## src/rtl/regfile_dump.sv

```systemverilog
// Debug read-out engine: walks a register-file read port through R0..R(NREG-1)
// and streams {index, data} words over valid/ready. Define REGDUMP_CKSUM_EN to append an XOR checksum word.
module regfile_dump #(
  parameter int unsigned NREG   = 8,
  parameter int unsigned ADDR_W = 3
) (
  input  logic              clk,
  input  logic              rst_n,
  input  logic              start,
  input  logic              abort,
  output logic [ADDR_W-1:0] SR_ADDR,
  input  logic [15:0]       SR_DATA,
  output logic              out_valid,
  input  logic              out_ready,
  output logic [15:0]       out_data,
  output logic [ADDR_W:0]   out_idx,
  output logic              busy,
  output logic              done
);

  localparam int unsigned DATA_W = 16;
  localparam logic [ADDR_W-1:0] LAST_IDX = ADDR_W'(NREG - 1);

`ifdef REGDUMP_CKSUM_EN
  typedef enum logic [2:0] {S_IDLE, S_READ, S_SEND, S_CKSUM, S_DONE} state_t;
  localparam logic [ADDR_W:0] CKSUM_IDX = (ADDR_W+1)'(NREG);
  logic [DATA_W-1:0] acc;
`else
  typedef enum logic [1:0] {S_IDLE, S_READ, S_SEND, S_DONE} state_t;
`endif

  state_t            state;
  logic [ADDR_W-1:0] rd_idx;

  // Read address comes straight from a register so it is settled a full cycle before capture.
  assign SR_ADDR = rd_idx;

  always_ff @(posedge clk) begin
    if (!rst_n) begin
      state     <= S_IDLE;
      rd_idx    <= '0;
      out_valid <= 1'b0;
      out_data  <= '0;
      out_idx   <= '0;
      busy      <= 1'b0;
      done      <= 1'b0;
`ifdef REGDUMP_CKSUM_EN
      acc       <= '0;
`endif
    end else if (state != S_IDLE && abort) begin
      state     <= S_IDLE;
      rd_idx    <= '0;
      out_valid <= 1'b0;
      busy      <= 1'b0;
      done      <= 1'b0;
`ifdef REGDUMP_CKSUM_EN
      acc       <= '0;
`endif
    end else begin
      case (state)
        S_IDLE: begin
          if (start) begin
            rd_idx <= '0;
            busy   <= 1'b1;
            state  <= S_READ;
`ifdef REGDUMP_CKSUM_EN
            acc    <= '0;
`endif
          end
        end
        S_READ: begin
          out_data  <= SR_DATA;
          out_idx   <= {1'b0, rd_idx};
          out_valid <= 1'b1;
          state     <= S_SEND;
`ifdef REGDUMP_CKSUM_EN
          acc       <= acc ^ SR_DATA;
`endif
        end
        S_SEND: begin
          if (out_valid && out_ready) begin
            out_valid <= 1'b0;
            if (rd_idx == LAST_IDX) begin
`ifdef REGDUMP_CKSUM_EN
              // Accumulator already holds every captured value here.
              out_valid <= 1'b1;
              out_data  <= acc;
              out_idx   <= CKSUM_IDX;
              state     <= S_CKSUM;
`else
              done      <= 1'b1;
              state     <= S_DONE;
`endif
            end else begin
              rd_idx <= rd_idx + ADDR_W'(1);
              state  <= S_READ;
            end
          end
        end
`ifdef REGDUMP_CKSUM_EN
        S_CKSUM: begin
          if (out_valid && out_ready) begin
            out_valid <= 1'b0;
            done      <= 1'b1;
            state     <= S_DONE;
          end
        end
`endif
        S_DONE: begin
          done  <= 1'b0;
          busy  <= 1'b0;
          state <= S_IDLE;
        end
        default: begin
          state <= S_IDLE;
        end
      endcase
    end
  end

endmodule
```

## config.mk

```make
export PLATFORM = ihp-sg13g2
export DESIGN_NAME = regfile_dump
export DESIGN_NICKNAME = d
export VERILOG_FILES = /design/src/rtl/regfile_dump.sv
export SDC_FILE = /design/constraint.sdc
export NUM_CORES = 1
export LEC_CHECK = 0
export BUFFER_PORTS_ARGS = -buffer_cell sg13g2_buf_4
export CORE_MARGIN = 18
export CORE_UTILIZATION = 54
export CTS_CLUSTER_SIZE = 4
export DETAILED_ROUTE_END_ITERATION = 12
export GPL_ROUTABILITY_DRIVEN = 0
export PLACE_DENSITY = 0.94
export SETUP_SLACK_MARGIN = 0.02
export SYNTH_ARGS = -nofsm -noshare
export SYNTH_HDL_FRONTEND = slang
export SYNTH_SLANG_ARGS = --single-unit
```

## constraint.sdc

```tcl
create_clock -name clk -period 2.2 [get_ports clk]
set_input_delay 0.33 -clock clk [delete_from_list [all_inputs] [get_ports clk]]
set_output_delay 0.33 -clock clk [all_outputs]
set_load 0.02 [all_outputs]
```

==> results of run 1 <==
## critical path: cells and delay by family, from the launching register on
| family | cells | cell delay, ns |
|---|---|---|
| buffers and inverters | 1 | 0.24 |
| muxes | 1 | 0.22 |
| and+or+nand+nor | 3 | 0.30 |
| DFF | 1 | 0.28 |
## logic make-up (layout without fill, tap and decap cells)
group / Yosys count / count (layout) / synth area share [%]
muxes: 19 / 19 / 15.3
and+or+nand+nor: 42 / 42 / 16.2
other: 2 / 28 / 0.617
DFF: 27 / 27 / 56.2
AOI/OAI and AO/OA: 11 / 11 / 4.93
buffers and inverters: 10 / 60 / 6.71
## metrics by stage
step,cells,setup slack (ns)
floorplan,137,1.25
global placement,181,1.05
detailed placement,181,1.01
CTS,187,1.04
global route,187,0.950
finish,187,1.04
## worst paths after layout
| check | slack (ns) | cells past startpoint | from | endpoint |
|---|---|---|---|---|
| max | 1.04 | 5 | state[0]$_SDFFE_PP0P_ | out_data[8]$_SDFFE_PN0P_ |
| min | 0.28 | 2 | rst_n | out_idx[0]$_SDFFE_PN0P_ |
| max reg2reg | 1.04 | 5 | state[0]$_SDFFE_PP0P_ | out_data[8]$_SDFFE_PN0P_ |
| min reg2reg | 0.32 | 2 | busy$_SDFFE_PP0P_ | busy$_SDFFE_PP0P_ |
## routing by layer
metal | global-route usage (%) | vias to the layer above | wire, microns
Metal5 | 0 | - | 0
Metal4 | 0 | 0 | 133
Metal3 | 8.80 | 21 | 1880
Metal2 | 16.2 | 423 | 2270
Metal1 | - | 521 | -
## registers in the layout (all words and copies together) (netlist names)
signal	cells
out_data	16
SR_ADDR	3
out_idx	3
state	2
busy	1
done	1
out_valid	1
## layout make-up
class	count	area share, %
Multi-Input combinational cell	72	27.3
Clock buffer	5	1.44
Sequential cell	27	42.0
Inverter	4	0.692
Timing Repair Buffer	50	21.9
Clock inverter	1	0.173
Tie cell	28	6.46
## power by group through the flow
stage	clock [mW]	combinational, mW	sequential [mW]
2_1_floorplan	0	0.0568	0.706
3_3_place_gp	0	0.0950	0.700
3_5_place_dp	0	0.0979	0.700
4_1_cts	0.145	0.0983	0.686
5_1_grt	0.161	0.106	0.685
6_report	0.141	0.0983	0.686
## cells in the final DEF, fill, tap and decap left out, types with 2 or more instances in the layout
cell / synthesis / final
buf_4: 0 / 45
dfrbpq_1: 27 / 27
tiehi: 1 / 27
and2_1: 20 / 20
mux2_1: 10 / 10
mux2_2: 9 / 9
nand2_1: 5 / 5
inv_1: 4 / 5
buf_2: 0 / 5
buf_1: 3 / 5
o21ai_1: 4 / 4
nor2_1: 4 / 4
nand3_1: 3 / 3
a21oi_1: 3 / 3
nor2b_1: 2 / 2
a221oi_1: 2 / 2
nand4_1: 2 / 2
==> impl_metrics.py, run 1 <==
metrics = {
    "layout": {
        "postLayoutCoreUtil_pct": 74.5,
        "regArea_sq_mm": 0.00132,
        "fin_area_sq_mm": 0.00315,
        "synthToLayoutAreaGrowth_pct": 33.7,
        "nFillCells": 190,
        "nNetsFinal": 209,
        "antenna_cells": 0,
        "drive_gt1_share_pct": 32.6,
        "multi_input_area_sq_um": 858,
    },
    "sta": {
        "hold_ws_ns": 0.283,
        "finalClockSkew_ns": 0.0116,
        "finalSetupTns_ns": 0,
        "hold_viol_final": 0,
        "slew_headroom_pct": 90.9,
        "rsz0062_at_grt": "no",
        "worst_slew_pin_slew_ns": 0.227,
        "setup_viol": 0,
        "timing.fmax_mhz": 864,
        "slew_violations": 0,
        "fin_crit_ns": 1.16,
        "fin_crit_sh_pct": 52.6,
        "drv_fanout": 0,
    },
    "floorplan": {
        "ios": 47,
        "initial_core_util_pct": 55.7,
        "nWellTaps": 0,
        "rows": 17,
        "core_area_sq_mm": 0.00423,
        "die_height_microns": 102,
        "dieArea_sq_mm": 0.0104,
        "die_x_microns": 102,
    },
    "synthesis": {
        "ys.flop_type": "dfrbpq_1",
        "yosysTopAreaCell": "dfrbpq_1",
        "synth_top_area_share_pct": 56.2,
        "ys_types": 26,
        "synth_area_sq_mm": 0.00235,
        "ys_seq_area_share_pct": 56.2,
        "netlist_instances": 111,
        "yosysWarnings": 1,
        "ys_top_cells_by_count": "dfrbpq_1 (27), and2_1 (20), mux2_1 (10)",
        "avgSynthCellArea_sq_um": 21.2,
        "yosysMostFrequentCell": "dfrbpq_1",
        "netlist_top_cells_area": "dfrbpq_1 (56%), and2_1 (7.7%), mux2_1 (7.7%)",
        "ys_seq_elements": 27,
    },
    "worst_setup_path": {
        "crit_slowest_cell": "dfrbpq_1",
        "worstPathCellList": "nand2b_2 -> nor2_2 -> buf_1 -> mux2_1 -> and2_1",
        "path_class": "reg -> reg",
        "critPathArrivalTime_ns": 1.25,
        "critical_path.max_stage_delay_ns": 0.28,
        "crit_path_end_kind": "flop",
        "start_kind": "flop",
        "path_max_fanout": 8,
        "cp.required_ns": 2.30,
    },
    "job": {
        "maxCapViolCount": 0,
    },
    "pwr": {
        "finalPower_mw": 0.926,
        "p_seq_share_pct": 74.1,
        "p_per_area_mw_per_mm2": 294,
        "p_leak_nw": 89.8,
        "switching_share_pct": 15.7,
        "comb_power_share_pct": 10.6,
        "internal_power_mw": 0.780,
        "clkPwrFrac_pct": 15.2,
        "p_sw_mw": 0.145,
        "max-vdd-ir-drop_v": 0.00335,
    },
    "global_routing": {
        "grt.total_usage_pct": 6.00,
        "grt_pass1_vias": 1016,
        "grt_pass1_wl_microns": 6700,
        "grt_max_degree": 9,
        "antenna_found_initial": 0,
        "overflow": 0,
    },
    "clocking": {
        "cts_hold_buf": 0,
        "cts_root_buf": "buf_2",
        "htree_levels": 2,
        "clockBufferDepth": 2,
        "cts_resized": 0,
        "clock_latency_ns": 0.21,
        "cts_sinks": 27,
        "cts_setup_buffers": 0,
        "path_clk_slew_ns": 0.08,
        "cts_tree": "built",
        "cts_buffers": 5,
    },
    "routing": {
        "drt_wl_total_microns": 4280,
        "vias": 965,
        "remaining_drc_errors": 0,
        "post_drt_via_cell_ratio": 5.16,
        "drt_iter0_drc": 81,
        "wl_per_cell_microns": 22.9,
        "antenna_left": 0,
        "drtPass1Iterations": 4,
    },
    "outcome": {
        "outcome": "completed",
    },
    "place": {
        "dpl_cell_area_sq_mm": 0.00310,
        "port_buffers": 45,
        "hpwlAfterDp_microns": 3560,
    },
    "min_path": {
        "hold_class": "in -> reg",
    },
}
Power figures use the tool's default switching activity.
==> run 2, diff against run 1 <==
- ABC_AREA: default -> 1
- CORE_UTILIZATION: 54 -> 45
- PLACE_DENSITY: 0.94 -> 0.85
- clock period: 2.2 -> 1.05 ns (I/O delays scaled with it)
==> run 2 against run 1 <==
Compared with the run above: synthesized cell count rose by 32%; final area rose by 1.7%; worst hold slack got worse by 0.15 ns; count of clock-buffer cells in the layout did not move; die area rose by 11%; sequential power rose by 120%; largest cell class unchanged.
==> impl_metrics.py, run 2 <==
metrics = {
    "layout": {
        "nNetsFinal": 248,
        "most-common-layout-cells": "buf_4 (50), inv_1 (32), dfrbpq_1 (27), tiehi (27), a21oi_1 (24)",
        "largest_reg_flops": 16,
        "fin_area_sq_mm": 0.00320,
        "postLayoutCoreUtil_pct": 66.2,
        "final_common_cell": "buf_4",
        "fin_cells": 226,
        "nFillCells": 251,
        "top_register": "out_data",
        "drive_gt1_share_pct": 25.2,
        "antenna_cells": 0,
        "synthToLayoutAreaGrowth_pct": 38.9,
    },
    "floorplan": {
        "nWellTaps": 0,
        "initial_core_util_pct": 47.7,
        "dieArea_sq_mm": 0.0116,
        "ios": 47,
        "die_x_microns": 108,
        "die_height_microns": 108,
        "core_area_sq_mm": 0.00483,
        "rows": 18,
    },
    "sta": {
        "worst_slew_pin_slew_ns": 0.157,
        "rsz0062_at_grt": "no",
        "timing.final.ws_setup_ns": 0.169,
        "hold_viol_final": 0,
        "finalSetupTns_ns": 0,
        "slew_violations": 0,
        "hold_ws_ns": 0.132,
        "timing.fmax_mhz": 1140,
        "drv_fanout": 0,
        "fin_crit_sh_pct": 83.9,
        "setup_viol": 0,
        "finalClockSkew_ns": 0.00280,
        "slew_headroom_pct": 93.7,
        "fin_crit_ns": 0.881,
    },
    "clocking": {
        "htree_levels": 2,
        "clock_latency_ns": 0.19,
        "cts_buffers": 5,
        "path_clk_slew_ns": 0.05,
        "cts_root_buf": "buf_4",
        "cts_resized": 0,
        "cts_tree": "built",
        "cts_sinks": 27,
        "clockBufferDepth": 2,
        "cts_setup_buffers": 0,
        "cts_hold_buf": 0,
    },
    "synthesis": {
        "ys_seq_elements": 27,
        "ys_types": 19,
        "yosysTopAreaCell": "dfrbpq_1",
        "ys_seq_area_share_pct": 57.4,
        "synth_top_area_share_pct": 57.4,
        "avgSynthCellArea_sq_um": 15.7,
        "ys.flop_type": "dfrbpq_1",
        "synth_area_sq_mm": 0.00230,
        "yosysWarnings": 1,
        "ys_top_cells_by_count": "inv_1 (31), dfrbpq_1 (27), a21oi_1 (24)",
        "yosysMostFrequentCell": "inv_1",
        "netlist_top_cells_area": "dfrbpq_1 (57%), a21oi_1 (9.4%), o21ai_1 (8.7%)",
        "netlist_instances": 147,
    },
    "pwr": {
        "max-vdd-ir-drop_v": 0.00415,
        "finalPower_mw": 2.12,
        "p_leak_nw": 121,
        "p_per_area_mw_per_mm2": 662,
    },
    "worst_setup_path": {
        "start_kind": "flop",
        "r2r-end": "out_data[10]$_SDFFE_PN0P_",
        "crit_path_end_kind": "flop",
        "ff2ff_path_depth": 6,
        "rr_startpoint": "state[0]$_SDFFE_PP0P_",
        "path_class": "reg -> reg",
        "cp.required_ns": 1.13,
        "critPathArrivalTime_ns": 0.96,
        "r2r_setup_slack_ns": 0.17,
        "path_max_fanout": 8,
    },
    "routing": {
        "drtPass1Iterations": 4,
        "remaining_drc_errors": 0,
        "post_drt_via_cell_ratio": 4.73,
        "drt_wl_total_microns": 4000,
        "vias": 1070,
        "antenna_left": 0,
        "wl_per_cell_microns": 17.7,
        "drt_iter0_drc": 54,
    },
    "min_path": {
        "whs_endpoint": "out_idx[2]$_SDFFE_PN0P_",
        "whs_path_depth": 3,
        "hold_class": "in -> reg",
        "hold_start": "rst_n",
    },
    "global_routing": {
        "grt.total_usage_pct": 5.18,
        "antenna_found_initial": 0,
        "grt_pass1_vias": 1086,
        "grt_max_degree": 9,
        "overflow": 0,
        "grt_pass1_wl_microns": 6350,
    },
    "place": {
        "dp_slack_ns": 0.178,
        "port_buffers": 45,
        "dpl_cell_area_sq_mm": 0.00312,
        "dp_cells": 220,
        "hpwlAfterDp_microns": 3350,
    },
    "job": {
        "maxCapViolCount": 0,
    },
    "outcome": {
        "outcome": "completed",
    },
}
## run 2: cell count changes after synthesis, sizes merged, moves of 6 or more
cell / previous run / this run
a21oi: 3 / 24
inv: 4 / 32
mux2: 19 / 0
and2: 20 / 0
nand2: 5 / 11
o21ai: 4 / 22
## run 2: worst max-delay path by stage
stage	startpoint	to	slack, ns	cells after the start
3_5_place_dp	state[0]$_SDFFE_PP0P_	out_data[12]$_SDFFE_PN0P_	0.18	6
3_3_place_gp	state[0]$_SDFFE_PP0P_	out_data[13]$_SDFFE_PN0P_	0.21	6
4_1_cts	state[0]$_SDFFE_PP0P_	out_data[10]$_SDFFE_PN0P_	0.16	6
2_1_floorplan	SR_ADDR[0]$_SDFFE_PP0P_	SR_ADDR[0]$_SDFFE_PP0P_	0.25	6
6_report	state[0]$_SDFFE_PP0P_	out_data[10]$_SDFFE_PN0P_	0.17	6
5_1_grt	state[0]$_SDFFE_PP0P_	out_data[10]$_SDFFE_PN0P_	0.07	6
## run 2: layout make-up
cell class	instances	area, sq um	share of cell area [%]
repair buffers	54	720	22.5
clock inverters	1	5.44	0.170
multi-input cells	79	697	21.8
flip-flops and latches	27	1320	41.3
inverters	32	180	5.61
tie cells	28	203	6.35
clock buffers	5	72.6	2.27
## run 2: where the power goes
group	switching (mW)	internal [mW]	total, mW
Clock	0.212	0.179	0.391
Combinational	0.129	0.116	0.245
Sequential	0.0229	1.46	1.48
Total	0.364	1.75	2.12
## run 2: per-layer routing
| layer | track usage [%] | routed length, microns |
|---|---|---|
| Metal2 | 14.0 | 2320 |
| Metal3 | 7.53 | 1620 |
| Metal4 | 0 | 54 |
| Metal5 | 0 | 0 |
## run 2: cells by family after synthesis
logic type	Yosys count	synth area share, %
AO/OA/AOI/OAI	46	18.1
AND/OR/NAND/NOR	33	12.1
flip-flops	27	57.4
other	2	0.630
buffers and inverters	39	11.7
## run 2: critical path, cell delays in order (launching register included)
cell and delay [ns]:
dfrbpq_1 0.24, inv_4 0.05, nor2_2 0.06, nand2_2 0.09, buf_1 0.15, buf_1 0.10, a21oi_1 0.07
==> run 3, diff against run 2 <==
- CORE_UTILIZATION: 45 -> 50
- PLACE_DENSITY: 0.85 -> 0.89
- clock period: 1.05 -> 0.9 ns (I/O delays scaled with it)
==> run 3 against run 2 <==
Compared with the run above: routed wire length is 28% higher; first-iteration DRC count is 7.4% higher; worst setup slack worse by 0.14 ns; highest routed layer unchanged.
==> impl_metrics.py, run 3 (synthesis results as in run 2) <==
metrics = {
    "routing": {
        "drtPass1Iterations": 4,
        "drt_iter0_drc": 58,
        "vias": 1235,
        "drt_wl_total_microns": 5120,
        "remaining_drc_errors": 0,
        "wl_per_cell_microns": 21.4,
        "post_drt_via_cell_ratio": 5.17,
        "antenna_left": 0,
    },
    "layout": {
        "largest_reg_flops": 16,
        "top_register": "out_data",
        "regArea_sq_mm": 0.00133,
        "nFillCells": 178,
        "multi_input_area_sq_um": 722,
        "antenna_cells": 0,
        "nNetsFinal": 261,
        "final_common_cell": "buf_4",
        "most-common-layout-cells": "buf_4 (46), inv_1 (32), tiehi (27), dfrbpq_1 (23), o21ai_1 (22)",
        "fin_cells": 239,
        "drive_gt1_share_pct": 29.3,
        "synthToLayoutAreaGrowth_pct": 45.7,
    },
    "clocking": {
        "cts_buffers": 5,
        "htree_levels": 2,
        "cts_tree": "built",
        "cts_hold_buf": 0,
        "cts_root_buf": "buf_2",
        "cts_sinks": 27,
        "path_clk_slew_ns": 0.08,
        "clock_latency_ns": 0.21,
        "clockBufferDepth": 2,
    },
    "sta": {
        "finalClockSkew_ns": 0.00612,
        "hold_ws_ns": 0.0854,
        "finalSetupTns_ns": 0,
        "setup_viol": 0,
        "worst_slew_pin_slew_ns": 0.160,
        "drv_fanout": 0,
        "hold_viol_final": 0,
        "timing.fmax_mhz": 1150,
        "rsz0062_at_grt": "yes",
        "fin_crit_ns": 0.870,
        "slew_headroom_pct": 93.6,
        "timing.final.ws_setup_ns": 0.0299,
        "slew_violations": 0,
        "fin_crit_sh_pct": 96.7,
    },
    "pwr": {
        "finalPower_mw": 2.41,
        "max-vdd-ir-drop_v": 0.00341,
        "p_leak_nw": 85.2,
        "p_per_area_mw_per_mm2": 717,
    },
    "global_routing": {
        "grt_max_degree": 9,
        "overflow": 0,
        "antenna_found_initial": 0,
        "grt_pass1_wl_microns": 7750,
        "grt.total_usage_pct": 6.75,
        "grt_pass1_vias": 1178,
    },
    "worst_setup_path": {
        "cp.required_ns": 0.99,
        "critPathArrivalTime_ns": 0.96,
        "path_max_fanout": 8,
        "start_kind": "flop",
        "path_class": "reg -> reg",
        "crit_path_end_kind": "flop",
        "ff2ff_path_depth": 6,
    },
    "place": {
        "dp_slack_ns": -0.0277,
        "port_buffers": 45,
        "hpwlAfterDp_microns": 4130,
        "dp_cells": 225,
    },
    "floorplan": {
        "dieArea_sq_mm": 0.0108,
        "ios": 47,
        "initial_core_util_pct": 53.4,
        "die_x_microns": 104,
        "rows": 17,
        "core_area_sq_mm": 0.00432,
        "nWellTaps": 0,
        "die_height_microns": 104,
    },
    "outcome": {
        "outcome": "completed",
    },
    "min_path": {
        "hold_class": "in -> reg",
        "whs_path_depth": 3,
    },
    "job": {
        "maxCapViolCount": 0,
    },
}
-- run 3: changes by cell type in the layout (fill, tap and decap cells not counted), sizes merged --
cell,before,now
buf,59,72
-- run 3: path summary, 6_finish.rpt --
check                           start                        end  slack (ns)
max             state[0]$_SDFFE_PP0P_  out_data[14]$_SDFFE_PN0P_        0.03
min                             rst_n  out_data[10]$_SDFFE_PN0P_        0.09
max reg2reg     state[0]$_SDFFE_PP0P_  out_data[14]$_SDFFE_PN0P_        0.03
min reg2reg  out_data[1]$_SDFFE_PN0P_   out_data[1]$_SDFFE_PN0P_        0.30
-- run 3: cell type report --
cell class,count,area share (%)
Sequential cell,27,39.6
Clock buffer,5,1.35
Multi-Input combinational cell,79,21.5
Inverter,32,5.35
Timing Repair Buffer,67,25.9
Clock inverter,1,0.162
Tie cell,28,6.05
-- run 3: power breakdown --
| group | switching [mW] | total (mW) | internal (mW) |
|---|---|---|---|
| combinational | 0.175 | 0.334 | 0.159 |
| sequential | 0.0273 | 1.72 | 1.69 |
| clock | 0.239 | 0.354 | 0.115 |
-- run 3: what timing repair did --
item / 4_1_cts / 5_1_grt
setup endpoints to repair: 17 / 19
endpoints found under the hold margin: 0 / 0
pin swaps: 0 / 2
setup buffers: 0 / 8
resized for setup: 3 / 15
-- run 3: metrics by stage --
stage | instance area (sq um) | utilization, %
2_1_floorplan | 2490 | -
3_3_place_gp | 3160 | 73.2
3_5_place_dp | 3160 | 73.2
4_1_cts | 3220 | 74.6
5_1_grt | 3360 | 77.7
6_report | 3360 | 77.7
-- run 3: layer usage --
| layer | global-route usage [%] | routed length, microns | vias up |
|---|---|---|---|
| Metal1 | - | - | 644 |
| Metal2 | 18.8 | 2940 | 544 |
| Metal3 | 9.49 | 2020 | 47 |
| Metal4 | 0 | 161 | 0 |
| Metal5 | 0 | 0 | - |
-- run 3: worst max-delay path, cell delays in order, from the launching register on --
cell and delay (ns):
dfrbpq_2 0.23, inv_4 0.04, nor2_2 0.06, nand2_2 0.12
buf_4 0.13, buf_1 0.08, a21oi_1 0.09
